--- src/rtl/lsu_pkg.sv ---
// Purpose: shared types and helpers for the load/store unit (state encoding, RV32I width codes).
// Latency: n/a (package only).
// Backpressure: n/a.
package lsu_pkg;

    typedef enum logic [2:0] {
        IDLE,
        LD_RD,
        LD_CAP,
        ST_WR,
        RMW_RD,
        RMW_CAP,
        RMW_WR,
        RESP
    } lsu_state_t;

    localparam logic [2:0] F3_B  = 3'd0;
    localparam logic [2:0] F3_H  = 3'd1;
    localparam logic [2:0] F3_W  = 3'd2;
    localparam logic [2:0] F3_BU = 3'd4;
    localparam logic [2:0] F3_HU = 3'd5;

    // Stores only have signed-agnostic B/H/W; loads add the unsigned B/H forms.
    function automatic logic f3_illegal(input logic store, input logic [2:0] f3);
        logic ok;
        ok = (f3 == F3_B) || (f3 == F3_H) || (f3 == F3_W);
        if (!store) begin
            ok = ok || (f3 == F3_BU) || (f3 == F3_HU);
        end
        return !ok;
    endfunction

    // f3[1:0] encodes the access size for every legal code: 00 byte, 01 half, 10 word.
    function automatic logic misaligned(input logic [2:0] f3, input logic [1:0] addr_lo);
        logic bad;
        bad = 1'b0;
        if (f3[1:0] == 2'b01) begin
            bad = addr_lo[0];
        end else if (f3[1:0] == 2'b10) begin
            bad = (addr_lo != 2'b00);
        end
        return bad;
    endfunction

endpackage

--- src/rtl/lsu_lane.sv ---
// Purpose: byte/half lane extract with sign/zero extension, and sub-word merge for stores.
// Latency: combinational.
// Backpressure: none.
// Ports: word (memory word), addr_lo (byte offset), funct3 (width/sign),
//        wdata (store data low half), ld_data (extended load result), st_merged (merged word).
module lsu_lane
    import lsu_pkg::*;
(
    input  logic [31:0] word,
    input  logic [1:0]  addr_lo,
    input  logic [2:0]  funct3,
    input  logic [15:0] wdata,
    output logic [31:0] ld_data,
    output logic [31:0] st_merged
);

    logic [7:0]  lane_b;
    logic [15:0] lane_h;

    // Little-endian: byte lane n lives in bits [8n+7:8n].
    always_comb begin
        lane_b = word[{addr_lo, 3'b000} +: 8];
        lane_h = addr_lo[1] ? word[31:16] : word[15:0];
    end

    always_comb begin
        ld_data = word;
        case (funct3)
            F3_B:    ld_data = {{24{lane_b[7]}}, lane_b};
            F3_H:    ld_data = {{16{lane_h[15]}}, lane_h};
            F3_BU:   ld_data = {24'h0, lane_b};
            F3_HU:   ld_data = {16'h0, lane_h};
            default: ld_data = word;
        endcase
    end

    always_comb begin
        st_merged = word;
        if (funct3 == F3_B) begin
            st_merged[{addr_lo, 3'b000} +: 8] = wdata[7:0];
        end else if (funct3 == F3_H) begin
            if (addr_lo[1]) begin
                st_merged[31:16] = wdata;
            end else begin
                st_merged[15:0] = wdata;
            end
        end
    end

endmodule

--- src/rtl/lsu_ctrl.sv ---
// Purpose: single-outstanding load/store initiator to a word-organised memory; sub-word stores via read-modify-write.
// Latency: accept edge to resp_valid: error 1, SW 2, load 3, SB/SH 4 cycles.
// Backpressure: req_ready only in IDLE; resp_valid held until resp_ready, no new accept in that cycle.
// Ports: req_* byte-addressed request in, resp_* result out,
//        mem_* word-indexed strobes/data to memory (mem_rdata valid the cycle after mem_read).
module lsu_ctrl
    import lsu_pkg::*;
#(
    parameter int MEMSIZE = 64
) (
    input  logic        clk,
    input  logic        rst_n,
    input  logic        req_valid,
    output logic        req_ready,
    input  logic        req_store,
    input  logic [2:0]  req_funct3,
    input  logic [31:0] req_addr,
    input  logic [31:0] req_wdata,
    output logic        resp_valid,
    input  logic        resp_ready,
    output logic [31:0] resp_data,
    output logic        resp_err,
    output logic [31:0] mem_addr,
    output logic        mem_read,
    output logic        mem_write,
    output logic [31:0] mem_wdata,
    input  logic [31:0] mem_rdata
);

    lsu_state_t  state_q;
    lsu_state_t  state_d;

    logic [2:0]  f3_q;
    logic [31:0] addr_q;
    logic [31:0] wdata_q;
    logic [31:0] merge_q;
    logic [31:0] resp_data_q;
    logic        resp_err_q;

    logic        req_bad;
    logic        accept;
    logic [31:0] lane_ld;
    logic [31:0] lane_merged;

    always_comb begin
        req_bad = f3_illegal(req_store, req_funct3)
               || misaligned(req_funct3, req_addr[1:0])
               || ({2'b00, req_addr[31:2]} >= 32'(MEMSIZE));
        accept  = (state_q == IDLE) && req_valid;
    end

    // Lane logic always sees the live read data; results are only
    // registered in the capture states, where mem_rdata is valid.
    lsu_lane u_lane (
        .word      (mem_rdata),
        .addr_lo   (addr_q[1:0]),
        .funct3    (f3_q),
        .wdata     (wdata_q[15:0]),
        .ld_data   (lane_ld),
        .st_merged (lane_merged)
    );

    always_ff @(posedge clk or negedge rst_n) begin
        if (!rst_n) begin
            state_q <= IDLE;
        end else begin
            state_q <= state_d;
        end
    end

    always_comb begin
        state_d    = state_q;
        req_ready  = 1'b0;
        resp_valid = 1'b0;
        mem_read   = 1'b0;
        mem_write  = 1'b0;
        mem_wdata  = 32'h0;
        case (state_q)
            IDLE: begin
                req_ready = 1'b1;
                if (req_valid) begin
                    if (req_bad) begin
                        state_d = RESP;
                    end else if (!req_store) begin
                        state_d = LD_RD;
                    end else if (req_funct3 == F3_W) begin
                        state_d = ST_WR;
                    end else begin
                        state_d = RMW_RD;
                    end
                end
            end
            LD_RD: begin
                mem_read = 1'b1;
                state_d  = LD_CAP;
            end
            LD_CAP: begin
                state_d = RESP;
            end
            ST_WR: begin
                mem_write = 1'b1;
                mem_wdata = wdata_q;
                state_d   = RESP;
            end
            RMW_RD: begin
                mem_read = 1'b1;
                state_d  = RMW_CAP;
            end
            RMW_CAP: begin
                state_d = RMW_WR;
            end
            RMW_WR: begin
                mem_write = 1'b1;
                mem_wdata = merge_q;
                state_d   = RESP;
            end
            RESP: begin
                resp_valid = 1'b1;
                if (resp_ready) begin
                    state_d = IDLE;
                end
            end
            default: begin
                state_d = IDLE;
            end
        endcase
    end

    always_ff @(posedge clk or negedge rst_n) begin
        if (!rst_n) begin
            f3_q        <= 3'h0;
            addr_q      <= 32'h0;
            wdata_q     <= 32'h0;
            merge_q     <= 32'h0;
            resp_data_q <= 32'h0;
            resp_err_q  <= 1'b0;
        end else begin
            if (accept) begin
                f3_q        <= req_funct3;
                addr_q      <= req_addr;
                wdata_q     <= req_wdata;
                resp_data_q <= 32'h0;
                resp_err_q  <= req_bad;
            end
            if (state_q == LD_CAP) begin
                resp_data_q <= lane_ld;
            end
            if (state_q == RMW_CAP) begin
                merge_q <= lane_merged;
            end
        end
    end

    always_comb begin
        mem_addr  = {2'b00, addr_q[31:2]};
        resp_data = resp_data_q;
        resp_err  = resp_err_q;
    end

endmodule

--- config.mk ---
export PLATFORM = asap7
export DESIGN_NAME = lsu_ctrl
export DESIGN_NICKNAME = d
export VERILOG_FILES = /design/src/rtl/lsu_pkg.sv /design/src/rtl/lsu_lane.sv /design/src/rtl/lsu_ctrl.sv
export SDC_FILE = /design/constraint.sdc
export NUM_CORES = 1
export LEC_CHECK = 0
export BUFFER_PORTS_ARGS = -buffer_cell BUFx2_ASAP7_75t_R
export CORE_MARGIN = 2
export CORE_UTILIZATION = 45
export CORNER = WC
export CTS_CLUSTER_DIAMETER = 30
export DETAILED_ROUTE_END_ITERATION = 6
export GPL_TIMING_DRIVEN = 0
export MAX_ROUTING_LAYER = M5
export PLACE_DENSITY = 0.68
export SKIP_CTS_REPAIR_TIMING = 1
export SLEW_MARGIN = 20
export SYNTH_ARGS = -nofsm -noshare
export SYNTH_HDL_FRONTEND = slang
export SYNTH_SLANG_ARGS = --single-unit
--- constraint.sdc ---
# times in ps, capacitances in fF
create_clock -name clk -period 1060 [get_ports clk]
set_input_delay 159 -clock clk [delete_from_list [all_inputs] [get_ports clk]]
set_output_delay 159 -clock clk [all_outputs]
set_load 1 [all_outputs]
### After elaboration in Yosys (flattened, before gate mapping)

Index checks and enable logic that the tools add are counted.

* shift-type cells: 3
* magnitude comparators: 1
* $add $sub $neg: 1
* mux-type cells: 23
* eq/ne operators: 18
* reductions and logical operators: 17

Operators with widths (count)
* two-way mux 32 bit: 4
* one-hot mux 32 bit (4 select lines): 1
* one-hot mux 32 bit (2 select lines): 1
* two-way mux 16 bit: 3
* bitwise mux 32 bit: 1
* variable shift 8 x 7 -> 32 bit (first input constant): 1
* variable part select 32 x 6 -> 8 bit: 1
* variable part select 8 x 7 -> 32 bit: 1
* >= comparator 30 x 7 -> 1 bit (second input constant): 1
* equality test 3 bit (second input constant): 8
* one-hot mux 3 bit (6 select lines): 1
* two-way mux 3 bit: 5
* equality test 3 x 1 -> 1 bit (second input constant): 3
* equality test 3 x 2 -> 1 bit (second input constant): 3
* zero test 3 bit: 3
* two-way mux 1 bit: 7
* negator 5 -> 7 bit: 1
* logical OR 1 bit: 6
* inequality test 2 bit (second input constant): 2
* nonzero test 2 bit: 2
* OR reduction 2 bit: 2
* OR reduction 3 bit: 1
* equality test 2 x 1 -> 1 bit (second input constant): 1
* equality test 2 bit (second input constant): 1
* other kinds (3): 3

* flip-flop bits (word level): 135
* output and inout bits: 101
* logic and storage cells: 70

### Logic depth before layout (Yosys ltp)

Gate-level depths: netlist (run 1).

* word-level depth: 12
* gate-level depth with buffers: 8
* depth with buffers taken out: 5

### Cells and area by module

From an unflattened synthesis (run 1), not the netlist that was laid out.

* cells, all modules: 817
* area total of the unflattened synthesis: 113.739 um2

By module, submodules not included
* lsu_ctrl: cells an instance 647, sequential area each 51.176 um2, instances 1, area each 96.301 um2
* lsu_lane: cells an instance 170, sequential area each 0.000 um2, instances 1, area each 17.438 um2

### Least setup slack after synthesis (run 1)

OpenSTA, ideal clock, no wires.

* path type: reg-to-output
* start point: register state_q[1]
* end point: output port mem_write
* path slack: 573.2 ps
* stages on the path, launching flop included: 6
* path buffers: 3
* arrival: 327.8 ps
* cells stage by stage: DFFASRHQNx1 BUFx2 OR3x1 BUFx2 BUFx2 NAND2x1

* longest elaborated chain between the ends: 3
* elaborated cells on any way between the ends: 4
* classes of those cells: 2 x eq/ne; 1 x mux; 1 x reduce/logical

RTL lines
* start, declared: line lsu_ctrl.sv:30 `lsu_state_t state_q;`
* start signal, assigned: line lsu_ctrl.sv:67 `state_q <= state_d;`
* equality test 3 bit / equality test 3 x 2 -> 1 bit (equally long branches): line lsu_ctrl.sv:78 `case (state_q)`
* OR reduction 2 bit (no line) *
* two-way mux 1 bit *: line lsu_ctrl.sv:78
* end, declared: line lsu_ctrl.sv:25 `output logic mem_write,`

Mark *: on every way between the ends. The rest lies on a longest branch, timed or not.

### Final worst setup path (run 1)

* start point: register state_q[0]
* end point: output port mem_wdata[9]

* longest elaborated chain between the ends: 2
* elaborated cells on any way between the ends: 3
* classes of those cells: 2 x eq/ne; 1 x mux

RTL lines
* equality test 3 bit / equality test 3 x 2 -> 1 bit (equally long branches): line lsu_ctrl.sv:78
* one-hot mux 32 bit (2 select lines) *: line lsu_ctrl.sv:78
* end, declared: line lsu_ctrl.sv:26 `output logic [31:0] mem_wdata,`

Marked as above.

==> results.toml, run 1 <==
[timing]
fin_crit_sh_pct = 66.3
hold_violations = 0
finalSetupViolCount = 0
setup_tns_ps = 0
hold_slack_ps = 36.2
max-slew-margin-rel_pct = 50.5
fin_skew_ps = 7.44
rsz0062_at_grt = "false"
worst_slew_pin_slew_ps = 158
report.final.slew_viol_count = 0
finalCriticalPeriod_ps = 703
fmax_ghz = 1.42

[setup_path]
crit_path_max_fanout = 10
arrival_ps = 544
worstPathRequired_ps = 901
critPathKind = "register to primary output"
critPathLaunch = "state_q[0]$_DFFE_PN0P_"
endpoint_kind = "primary output"
start_kind = "register"
r2r_start = "f3_q[1]$_DFFE_PN0P_"

[clock_network]
cts-buffers-inserted = 17
cts_tree = "built"
root_buffer = "BUFx4"
clk_path_buf_depth = 2
clk_latency_ps = 124
path_clk_slew_ps = 23
cts.sinks = 135
h-tree-depth = 4

[logic_synthesis]
synthArstFlopShare_pct = 100
ys_seq_elements = 135
synth_top_area_share_pct = 43.9
syn_area_um2 = 116
yosysWarnings = 1
syn_area_per_cell_um2 = 0.135
synth.area.top_cells = "DFFASRHQNx1, AO21x1, OA211x2"
ys_types = 31
post-synth-top-area-cell = "DFFASRHQNx1"
ys.flop_type = "DFFASRHQNx1"
yosysSeqAreaShare_pct = 43.9
synthCells = 860

[power_and_ir_drop]
p_per_area_mw_per_mm2 = 5200
p_seq_share_pct = 32.9
peakVddDrop_uv = 1830
total_power_mw = 0.763
switchingPower_mw = 0.286
p_int_mw = 0.475
p_comb_share_pct = 51.2
swShare_pct = 37.5
cellLeakagePower_nw = 1540
p_clk_share_pct = 15.9

[placement]
placement.io_buffers = 202
place_congestion = 0.656
place_hpwl_um = 2680

[global_route]
grt_overflow = 0
grt_max_degree = 55
grt_usage_pct = 12.7
grt_first_pass_wirelength_um = 4940
grt_pass1_vias = 8721

[drt]
firstDrtPassIters = 4
vias = 9697
wire_per_inst_um = 2.48
final_antenna_net_count = 0
wirelength_um = 3340
remaining_drc_errors = 0
drt-initial-drc-count = 247
vias_per_cell = 7.20

[die]
initial_core_util_pct = 46.5
rows = 58
core_um2 = 250
dieArea_um2 = 403
die_y_um = 20.1
dieWidth_um = 20.1
ios = 205

[finish]
drive_above_1_share_pct = 37.2
diodes = 0
fin_nets = 1322
area_growth_pct = 26.0

[run]
drv_cap = 0

[status]
status = "complete, no violations"

[worst_hold_path]
hold_class = "input port to async pin"
==> power groups by stage <==
stage          clock network [mW]  logic (mW)  registers, mW
2_1_floorplan                   0       0.296          0.243
3_3_place_gp                    0       0.388          0.253
3_5_place_dp                    0       0.391          0.253
4_1_cts                     0.122       0.392          0.251
5_1_grt                     0.126       0.411          0.254
6_report                    0.121       0.390          0.251
==> path summary, 6_finish.rpt <==
kind	end	cells after the start	slack, ps
max	mem_wdata[9]	7	357
max in group asynchronous	resp_data[2]$_DFFE_PN0P_	3	854
min in group clk	wdata_q[19]$_DFFE_PN0P_	2	63
min	resp_data[29]$_DFFE_PN0P_	1	36
max reg2reg	merge_q[22]$_DFFE_PN0P_	7	601
min reg2reg	merge_q[31]$_DFFE_PN0P_	1	87
==> sequential cells by signal, indices dropped and copies added, names as in the netlist <==
register	flops
resp_data	32
resp_err	1
state_q	3
wdata_q	32
f3_q	3
merge_q	32
addr_q	32
==> synth_stat cells, types with 2 or more instances <==
cell           n
OR2x2          2
NOR2x1        27
BUFx2         83
BUFx6f         5
AOI21x1       23
AO32x1         7
AND3x1        47
AO21x1        97
INVx1        105
OAI21x1       41
NAND2x1       41
BUFx3         13
AO221x1        9
AO211x2        2
AND2x2        19
OR4x1         15
OR3x1         53
OA211x2       55
OAI22x1       33
DFFASRHQNx1  135
OA21x2        38
==> layout by cell type, fill, tap and decap left out, types with 3 or more instances in the layout <==
| cell | Yosys | layout |
|---|---|---|
| BUFx2 | 83 | 284 |
| DFFASRHQNx1 | 135 | 135 |
| TIEHIx1 | 1 | 135 |
| INVx1 | 105 | 105 |
| AO21x1 | 97 | 97 |
| OA211x2 | 55 | 55 |
| OR3x1 | 53 | 53 |
| AND3x1 | 47 | 47 |
| OAI21x1 | 41 | 41 |
| NAND2x1 | 41 | 41 |
| OA21x2 | 38 | 38 |
| OAI22x1 | 33 | 33 |
| NOR2x1 | 27 | 27 |
| AOI21x1 | 23 | 23 |
| BUFx10 | 0 | 20 |
| AND2x2 | 19 | 19 |
| OR4x1 | 15 | 15 |
| BUFx3 | 13 | 13 |
| AO221x1 | 9 | 9 |
| AO32x1 | 7 | 7 |
| BUFx6f | 5 | 5 |
| INVx3 | 1 | 4 |
| BUFx8 | 0 | 3 |
==> metrics by stage <==
stage | cells | utilization (%) | instance area (um^2) | setup slack [ps]
5_1_grt | 1346 | 58.6 | 147 | 339
2_1_floorplan | 995 | - | 122 | 573
6_report | 1346 | 58.6 | 147 | 357
3_3_place_gp | 1313 | 56.1 | 140 | 470
4_1_cts | 1346 | 58.6 | 147 | 356
3_5_place_dp | 1315 | 56.5 | 141 | 491
==> metal layers <==
layer	up-vias	wire [um]	track usage, %
M7	-	0	-
M4	167	420	3.90
M6	0	0	-
M3	758	1460	17.6
M1	3521	-	-
M5	0	232	4.34
M2	5251	1230	22.4
==> logic make-up after synthesis <==
group / share of synthesized area (%)
AND/OR/NAND/NOR: 15.9
flip-flops: 43.9
AO/OA/AOI/OAI: 29.0
other: 0.0751
buffers and inverters: 10.9
XOR/XNOR: 0.138
==> layout make-up <==
cell class,instances,area [um^2]
tie cells,137,5.99
inverters,106,4.67
well taps,116,3.38
repair buffers,204,15.7
plain buffers,102,8.03
flip-flops and latches,135,51.2
fillers,1500,104
clock inverters,8,0.714
clock buffers,23,4.53
multi-input cells,515,52.5
==> worst max-delay path, cell delays in order, from the launching register on <==
cell,delay (ps)
DFFASRHQNx1,86
BUFx3,45
INVx1,39
OR3x1,33
BUFx2,51
BUFx2,84
OAI22x1,38
BUFx2,40
Note: power is estimated with default switching activity, not from simulation.
==> run 2, diff against run 1 <==
ABC_AREA = 1   (was not set)
PLACE_DENSITY = 0.7   (was 0.68)
clock period = 625 ps   (was 1060 ps; I/O delays follow)
==> results.toml, run 2 <==
[finish]
final_cells = 1563
diodes = 0
mostFrequentLayoutCells = "BUFx2, INVx1, AO21x1, DFFASRHQNx1, TIEHIx1"
area_growth_pct = 23.0
final_common_cell = "BUFx2"
nFillCells = 1677
fin_nets = 1530
drive_above_1_share_pct = 32.5
final_area_um2 = 163

[global_route]
grt_first_pass_wirelength_um = 5680
grt_max_degree = 52
grt_pass1_vias = 10100
grt_usage_pct = 13.1
grt_overflow = 0

[logic_synthesis]
synth.area.top_cells = "DFFASRHQNx1, AO21x1, BUFx2"
ys.flop_type = "DFFASRHQNx1"
yosysMostFrequentCell = "INVx1"
syn_area_um2 = 132
synth_common_cells = "INVx1, AO21x1, DFFASRHQNx1, BUFx2"
syn_area_per_cell_um2 = 0.124
post-synth-top-area-cell = "DFFASRHQNx1"
yosysWarnings = 1
ys_types = 31
synth_top_area_share_pct = 38.6
synthCells = 1066
synthArstFlopShare_pct = 100
yosysSeqAreaShare_pct = 38.6
ys_seq_elements = 135

[clock_network]
cts_tree = "built"
cts-buffers-inserted = 17
clk_latency_ps = 126
h-tree-depth = 4
path_clk_slew_ps = 25
root_buffer = "BUFx4"
clk_path_buf_depth = 2
cts.sinks = 135

[timing]
finalCriticalPeriod_ps = 607
report.final.slew_viol_count = 0
finalSetupViolCount = 0
fin_crit_sh_pct = 97.1
fmax_ghz = 1.65
rsz0062_at_grt = "false"
max-slew-margin-rel_pct = 49.6
hold_violations = 0
worst_slew_pin_slew_ps = 161
fin_skew_ps = 9.17

[drt]
firstDrtPassIters = 4
remaining_drc_errors = 0
vias_per_cell = 6.99
vias = 10900
final_antenna_net_count = 0
wire_per_inst_um = 2.44
drt-initial-drc-count = 307
wirelength_um = 3810

[die]
dieArea_um2 = 448
core_um2 = 286
initial_core_util_pct = 46.4
ios = 205
die_y_um = 21.2
rows = 62
dieWidth_um = 21.2

[setup_path]
endpoint_kind = "primary output"
start_kind = "register"
arrival_ps = 513
crit_path_max_fanout = 10
reg2reg_slack_ps = 110
critPathKind = "register to primary output"
worstPathRequired_ps = 531

[power_and_ir_drop]
cellLeakagePower_nw = 1670
p_clk_share_pct = 15.0
p_seq_share_pct = 27.5
p_per_area_mw_per_mm2 = 8340
swShare_pct = 41.6
p_int_mw = 0.792
peakVddDrop_uv = 2640
switchingPower_mw = 0.564
p_comb_share_pct = 57.5

[run]
drv_cap = 0

[placement]
dp_cells = 1528
placement.io_buffers = 201
place_congestion = 0.667
place_area_um2 = 157
place_hpwl_um = 3050

[worst_hold_path]
hold_class = "input port to register"

[status]
status = "complete, no violations"
-- run 2: cell types whose count changed after synthesis, sizes merged, moves of 28 or more --
cell and delta:
OA211 -55, AND3 +29, OR3 -50, AO21 +51, NOR2 +50, NAND2 +58
BUF +28, OAI22 -31, INV +74
-- run 2: cell families after synthesis --
group	Yosys count	share of synthesized area, %
buffers and inverters	310	13.7
other	2	0.0661
flip-flops	135	38.6
AO/OA/AOI/OAI	332	26.3
AND/OR/NAND/NOR	287	21.3
-- run 2: cell type report --
type,instances,area [um^2],share of cell area [%]
buffer,130,10.1,6.20
clock inverter,9,0.773,0.474
inverter,180,8.06,4.95
timing repair buffer,206,15.7,9.66
clock buffer,23,4.37,2.69
sequential,135,51.2,31.4
multi-input combinational,619,63.0,38.7
tap,124,3.62,2.22
tie,137,5.99,3.68
-- run 2: final timing paths --
check / from / end / cells past startpoint
max reg2reg: f3_q[0]$_DFFE_PN0P_ / merge_q[14]$_DFFE_PN0P_ / 9
min reg2reg: resp_data[9]$_DFFE_PN0P_ / resp_data[9]$_DFFE_PN0P_ / 1
max: state_q[2]$_DFFE_PN0P_ / mem_wdata[2] / 6
min in group asynchronous: rst_n / resp_data[13]$_DFFE_PN0P_ / 3
max in group asynchronous: rst_n / merge_q[25]$_DFFE_PN0P_ / 4
min: req_wdata[12] / wdata_q[12]$_DFFE_PN0P_ / 3
-- run 2: power groups by stage --
stage               registers [mW]  clock network [mW]  logic, mW
floorplan                    0.366                   0      0.602
global placement             0.377                   0      0.771
detailed placement           0.377                   0      0.776
CTS                          0.373               0.205      0.780
global route                 0.377               0.211      0.822
finish                       0.373               0.204      0.781
-- run 2: layer usage --
layer	global-route usage [%]	wire length [um]	vias to the layer above
M6	-	0	0
M2	22.2	1340	5883
M5	3.45	194	0
M4	5.14	568	156
M3	18.7	1710	861
M7	-	0	-
M1	-	-	4019
-- run 2: worst max-delay path, cell delays in order (launching register included) --
cell         delay (ps)
DFFASRHQNx1         119
INVx2                39
AND3x2               68
BUFx2                56
AO32x1               46
BUFx2                29
BUFx2                26
-- run 2: per-stage QoR --
step / power (mW) / utilization [%] / setup WS, ps / setup TNS, ps / hold WS, ps
after floorplan: 0.969 / - / 181 / 0 / 65.5
after global placement: 1.15 / 54.8 / 95.5 / 0 / 82.2
after detailed placement: 1.15 / 55.1 / 113 / 0 / 83.0
after CTS: 1.36 / 56.9 / -15.2 / -251 / -25.7
after global routing: 1.41 / 57.0 / 4.07 / 0 / 9.50
final: 1.36 / 57.0 / 17.9 / 0 / 15.5
==> run 3, diff against run 2 <==
CORE_ASPECT_RATIO = 1.1   (was not set)
==> results.toml, run 3 (synthesized netlist as in run 2, its figures left out) <==
[drt]
vias_per_cell = 6.80
drt-initial-drc-count = 236
wirelength_um = 3710
vias = 10700
m2_length_um = 1260
wire_per_inst_um = 2.36
dr_wl_m3_um = 1740
final_antenna_net_count = 0
remaining_drc_errors = 0
firstDrtPassIters = 4
m4_length_um = 531

[timing]
worst_slew_pin_slew_ps = 192
max-slew-margin-rel_pct = 40.0
rsz0062_at_grt = "false"
finalSetupViolCount = 0
hold_violations = 0
hold_slack_ps = 16.6
fin_crit_sh_pct = 97.3
fmax_ghz = 1.64
fin_skew_ps = 8.54
report.final.slew_viol_count = 0
finalCriticalPeriod_ps = 608

[run]
drv_cap = 0

[power_and_ir_drop]
p_per_area_mw_per_mm2 = 8340
cellLeakagePower_nw = 1680
total_power_mw = 1.36
peakVddDrop_uv = 3690

[setup_path]
critPathKind = "register to primary output"
start_kind = "register"
worstPathRequired_ps = 531
crit_path_max_fanout = 10
arrival_ps = 515
endpoint_kind = "primary output"

[finish]
nFillCells = 1709
mostFrequentLayoutCells = "BUFx2, INVx1, AO21x1, DFFASRHQNx1, TIEHIx1"
fin_nets = 1530
diodes = 0
fin_util_pct = 56.4
final_common_cell = "BUFx2"
drive_above_1_share_pct = 32.5
area_growth_pct = 23.4

[clock_network]
h-tree-depth = 4
cts.sinks = 135
clk_path_buf_depth = 2
clk_latency_ps = 125
root_buffer = "BUFx4"
path_clk_slew_ps = 24
cts_tree = "built"
cts-buffers-inserted = 17

[die]
die_y_um = 22.0
core_um2 = 290
dieWidth_um = 20.4
ios = 205
rows = 66
initial_core_util_pct = 45.7
dieArea_um2 = 448

[placement]
place_congestion = 0.688
placement.io_buffers = 201
place_hpwl_um = 3000

[global_route]
grt_first_pass_wirelength_um = 5530
grt_usage_pct = 12.9
grt_overflow = 0
grt_pass1_vias = 9859
grt_max_degree = 58

[status]
status = "complete, no violations"

[worst_hold_path]
hold_class = "input port to register"
run 3: changes by cell type in the layout (fill, tap and decap cells not counted), sizes merged:
cell  previous run  this run
INV            189       188
BUF            359       360
run 3: worst paths after layout:
kind,slack [ps],endpoint,cells past startpoint,start
setup / recovery,17,mem_wdata[12],6,state_q[2]$_DFFE_PN0P_
hold / removal,17,wdata_q[12]$_DFFE_PN0P_,3,req_wdata[12]
setup reg to reg,86,merge_q[13]$_DFFE_PN0P_,9,f3_q[0]$_DFFE_PN0P_
hold reg to reg,82,resp_data[12]$_DFFE_PN0P_,1,resp_data[12]$_DFFE_PN0P_
max in group asynchronous,507,addr_q[6]$_DFFE_PN0P_,3,rst_n
min in group asynchronous,22,merge_q[8]$_DFFE_PN0P_,3,rst_n
run 3: power breakdown:
part           switching, mW  leakage, nW  internal (mW)
clock                 0.0846          106          0.125
sequential            0.0482          310          0.325
combinational          0.429         1260          0.351
total                  0.562         1680          0.800
run 3: worst max-delay path: stages, from the launching register on:
cell and delay [ps]:
DFFASRHQNx1 117, INVx2 38, AND3x2 67, BUFx2 57, AO32x1 52, BUFx2 32, BUFx2 26
run 3: per-layer routing:
metal / global-route usage [%] / part of all wire, % / up-vias
M1: - / - / 4019
M2: 21.4 / 34 / 5728
M6: - / 0 / 0
M5: 3.19 / 4.8 / 0
M3: 19.5 / 47 / 803
M7: - / 0 / -
M4: 4.49 / 14 / 130
run 3: cell type report:
| type | count | area, um^2 | share of cell area [%] |
|---|---|---|---|
| tie cells | 137 | 5.99 | 3.67 |
| plain buffers | 130 | 10.1 | 6.18 |
| clock inverters | 8 | 0.714 | 0.437 |
| inverters | 180 | 8.06 | 4.93 |
| repair buffers | 206 | 15.8 | 9.70 |
| clock buffers | 24 | 4.65 | 2.85 |
| well taps | 132 | 3.85 | 2.36 |
| multi-input cells | 619 | 63.0 | 38.6 |
| flip-flops and latches | 135 | 51.2 | 31.3 |
run 3: stage by stage:
step	area, um^2	cells	setup WS [ps]	TNS, ps
2_1_floorplan	138	1201	181	0
5_1_grt	163	1571	4.33	0
6_report	163	1571	16.8	0
4_1_cts	163	1568	-19.6	-227
3_3_place_gp	157	1534	98.5	0
3_5_place_dp	158	1536	114	0
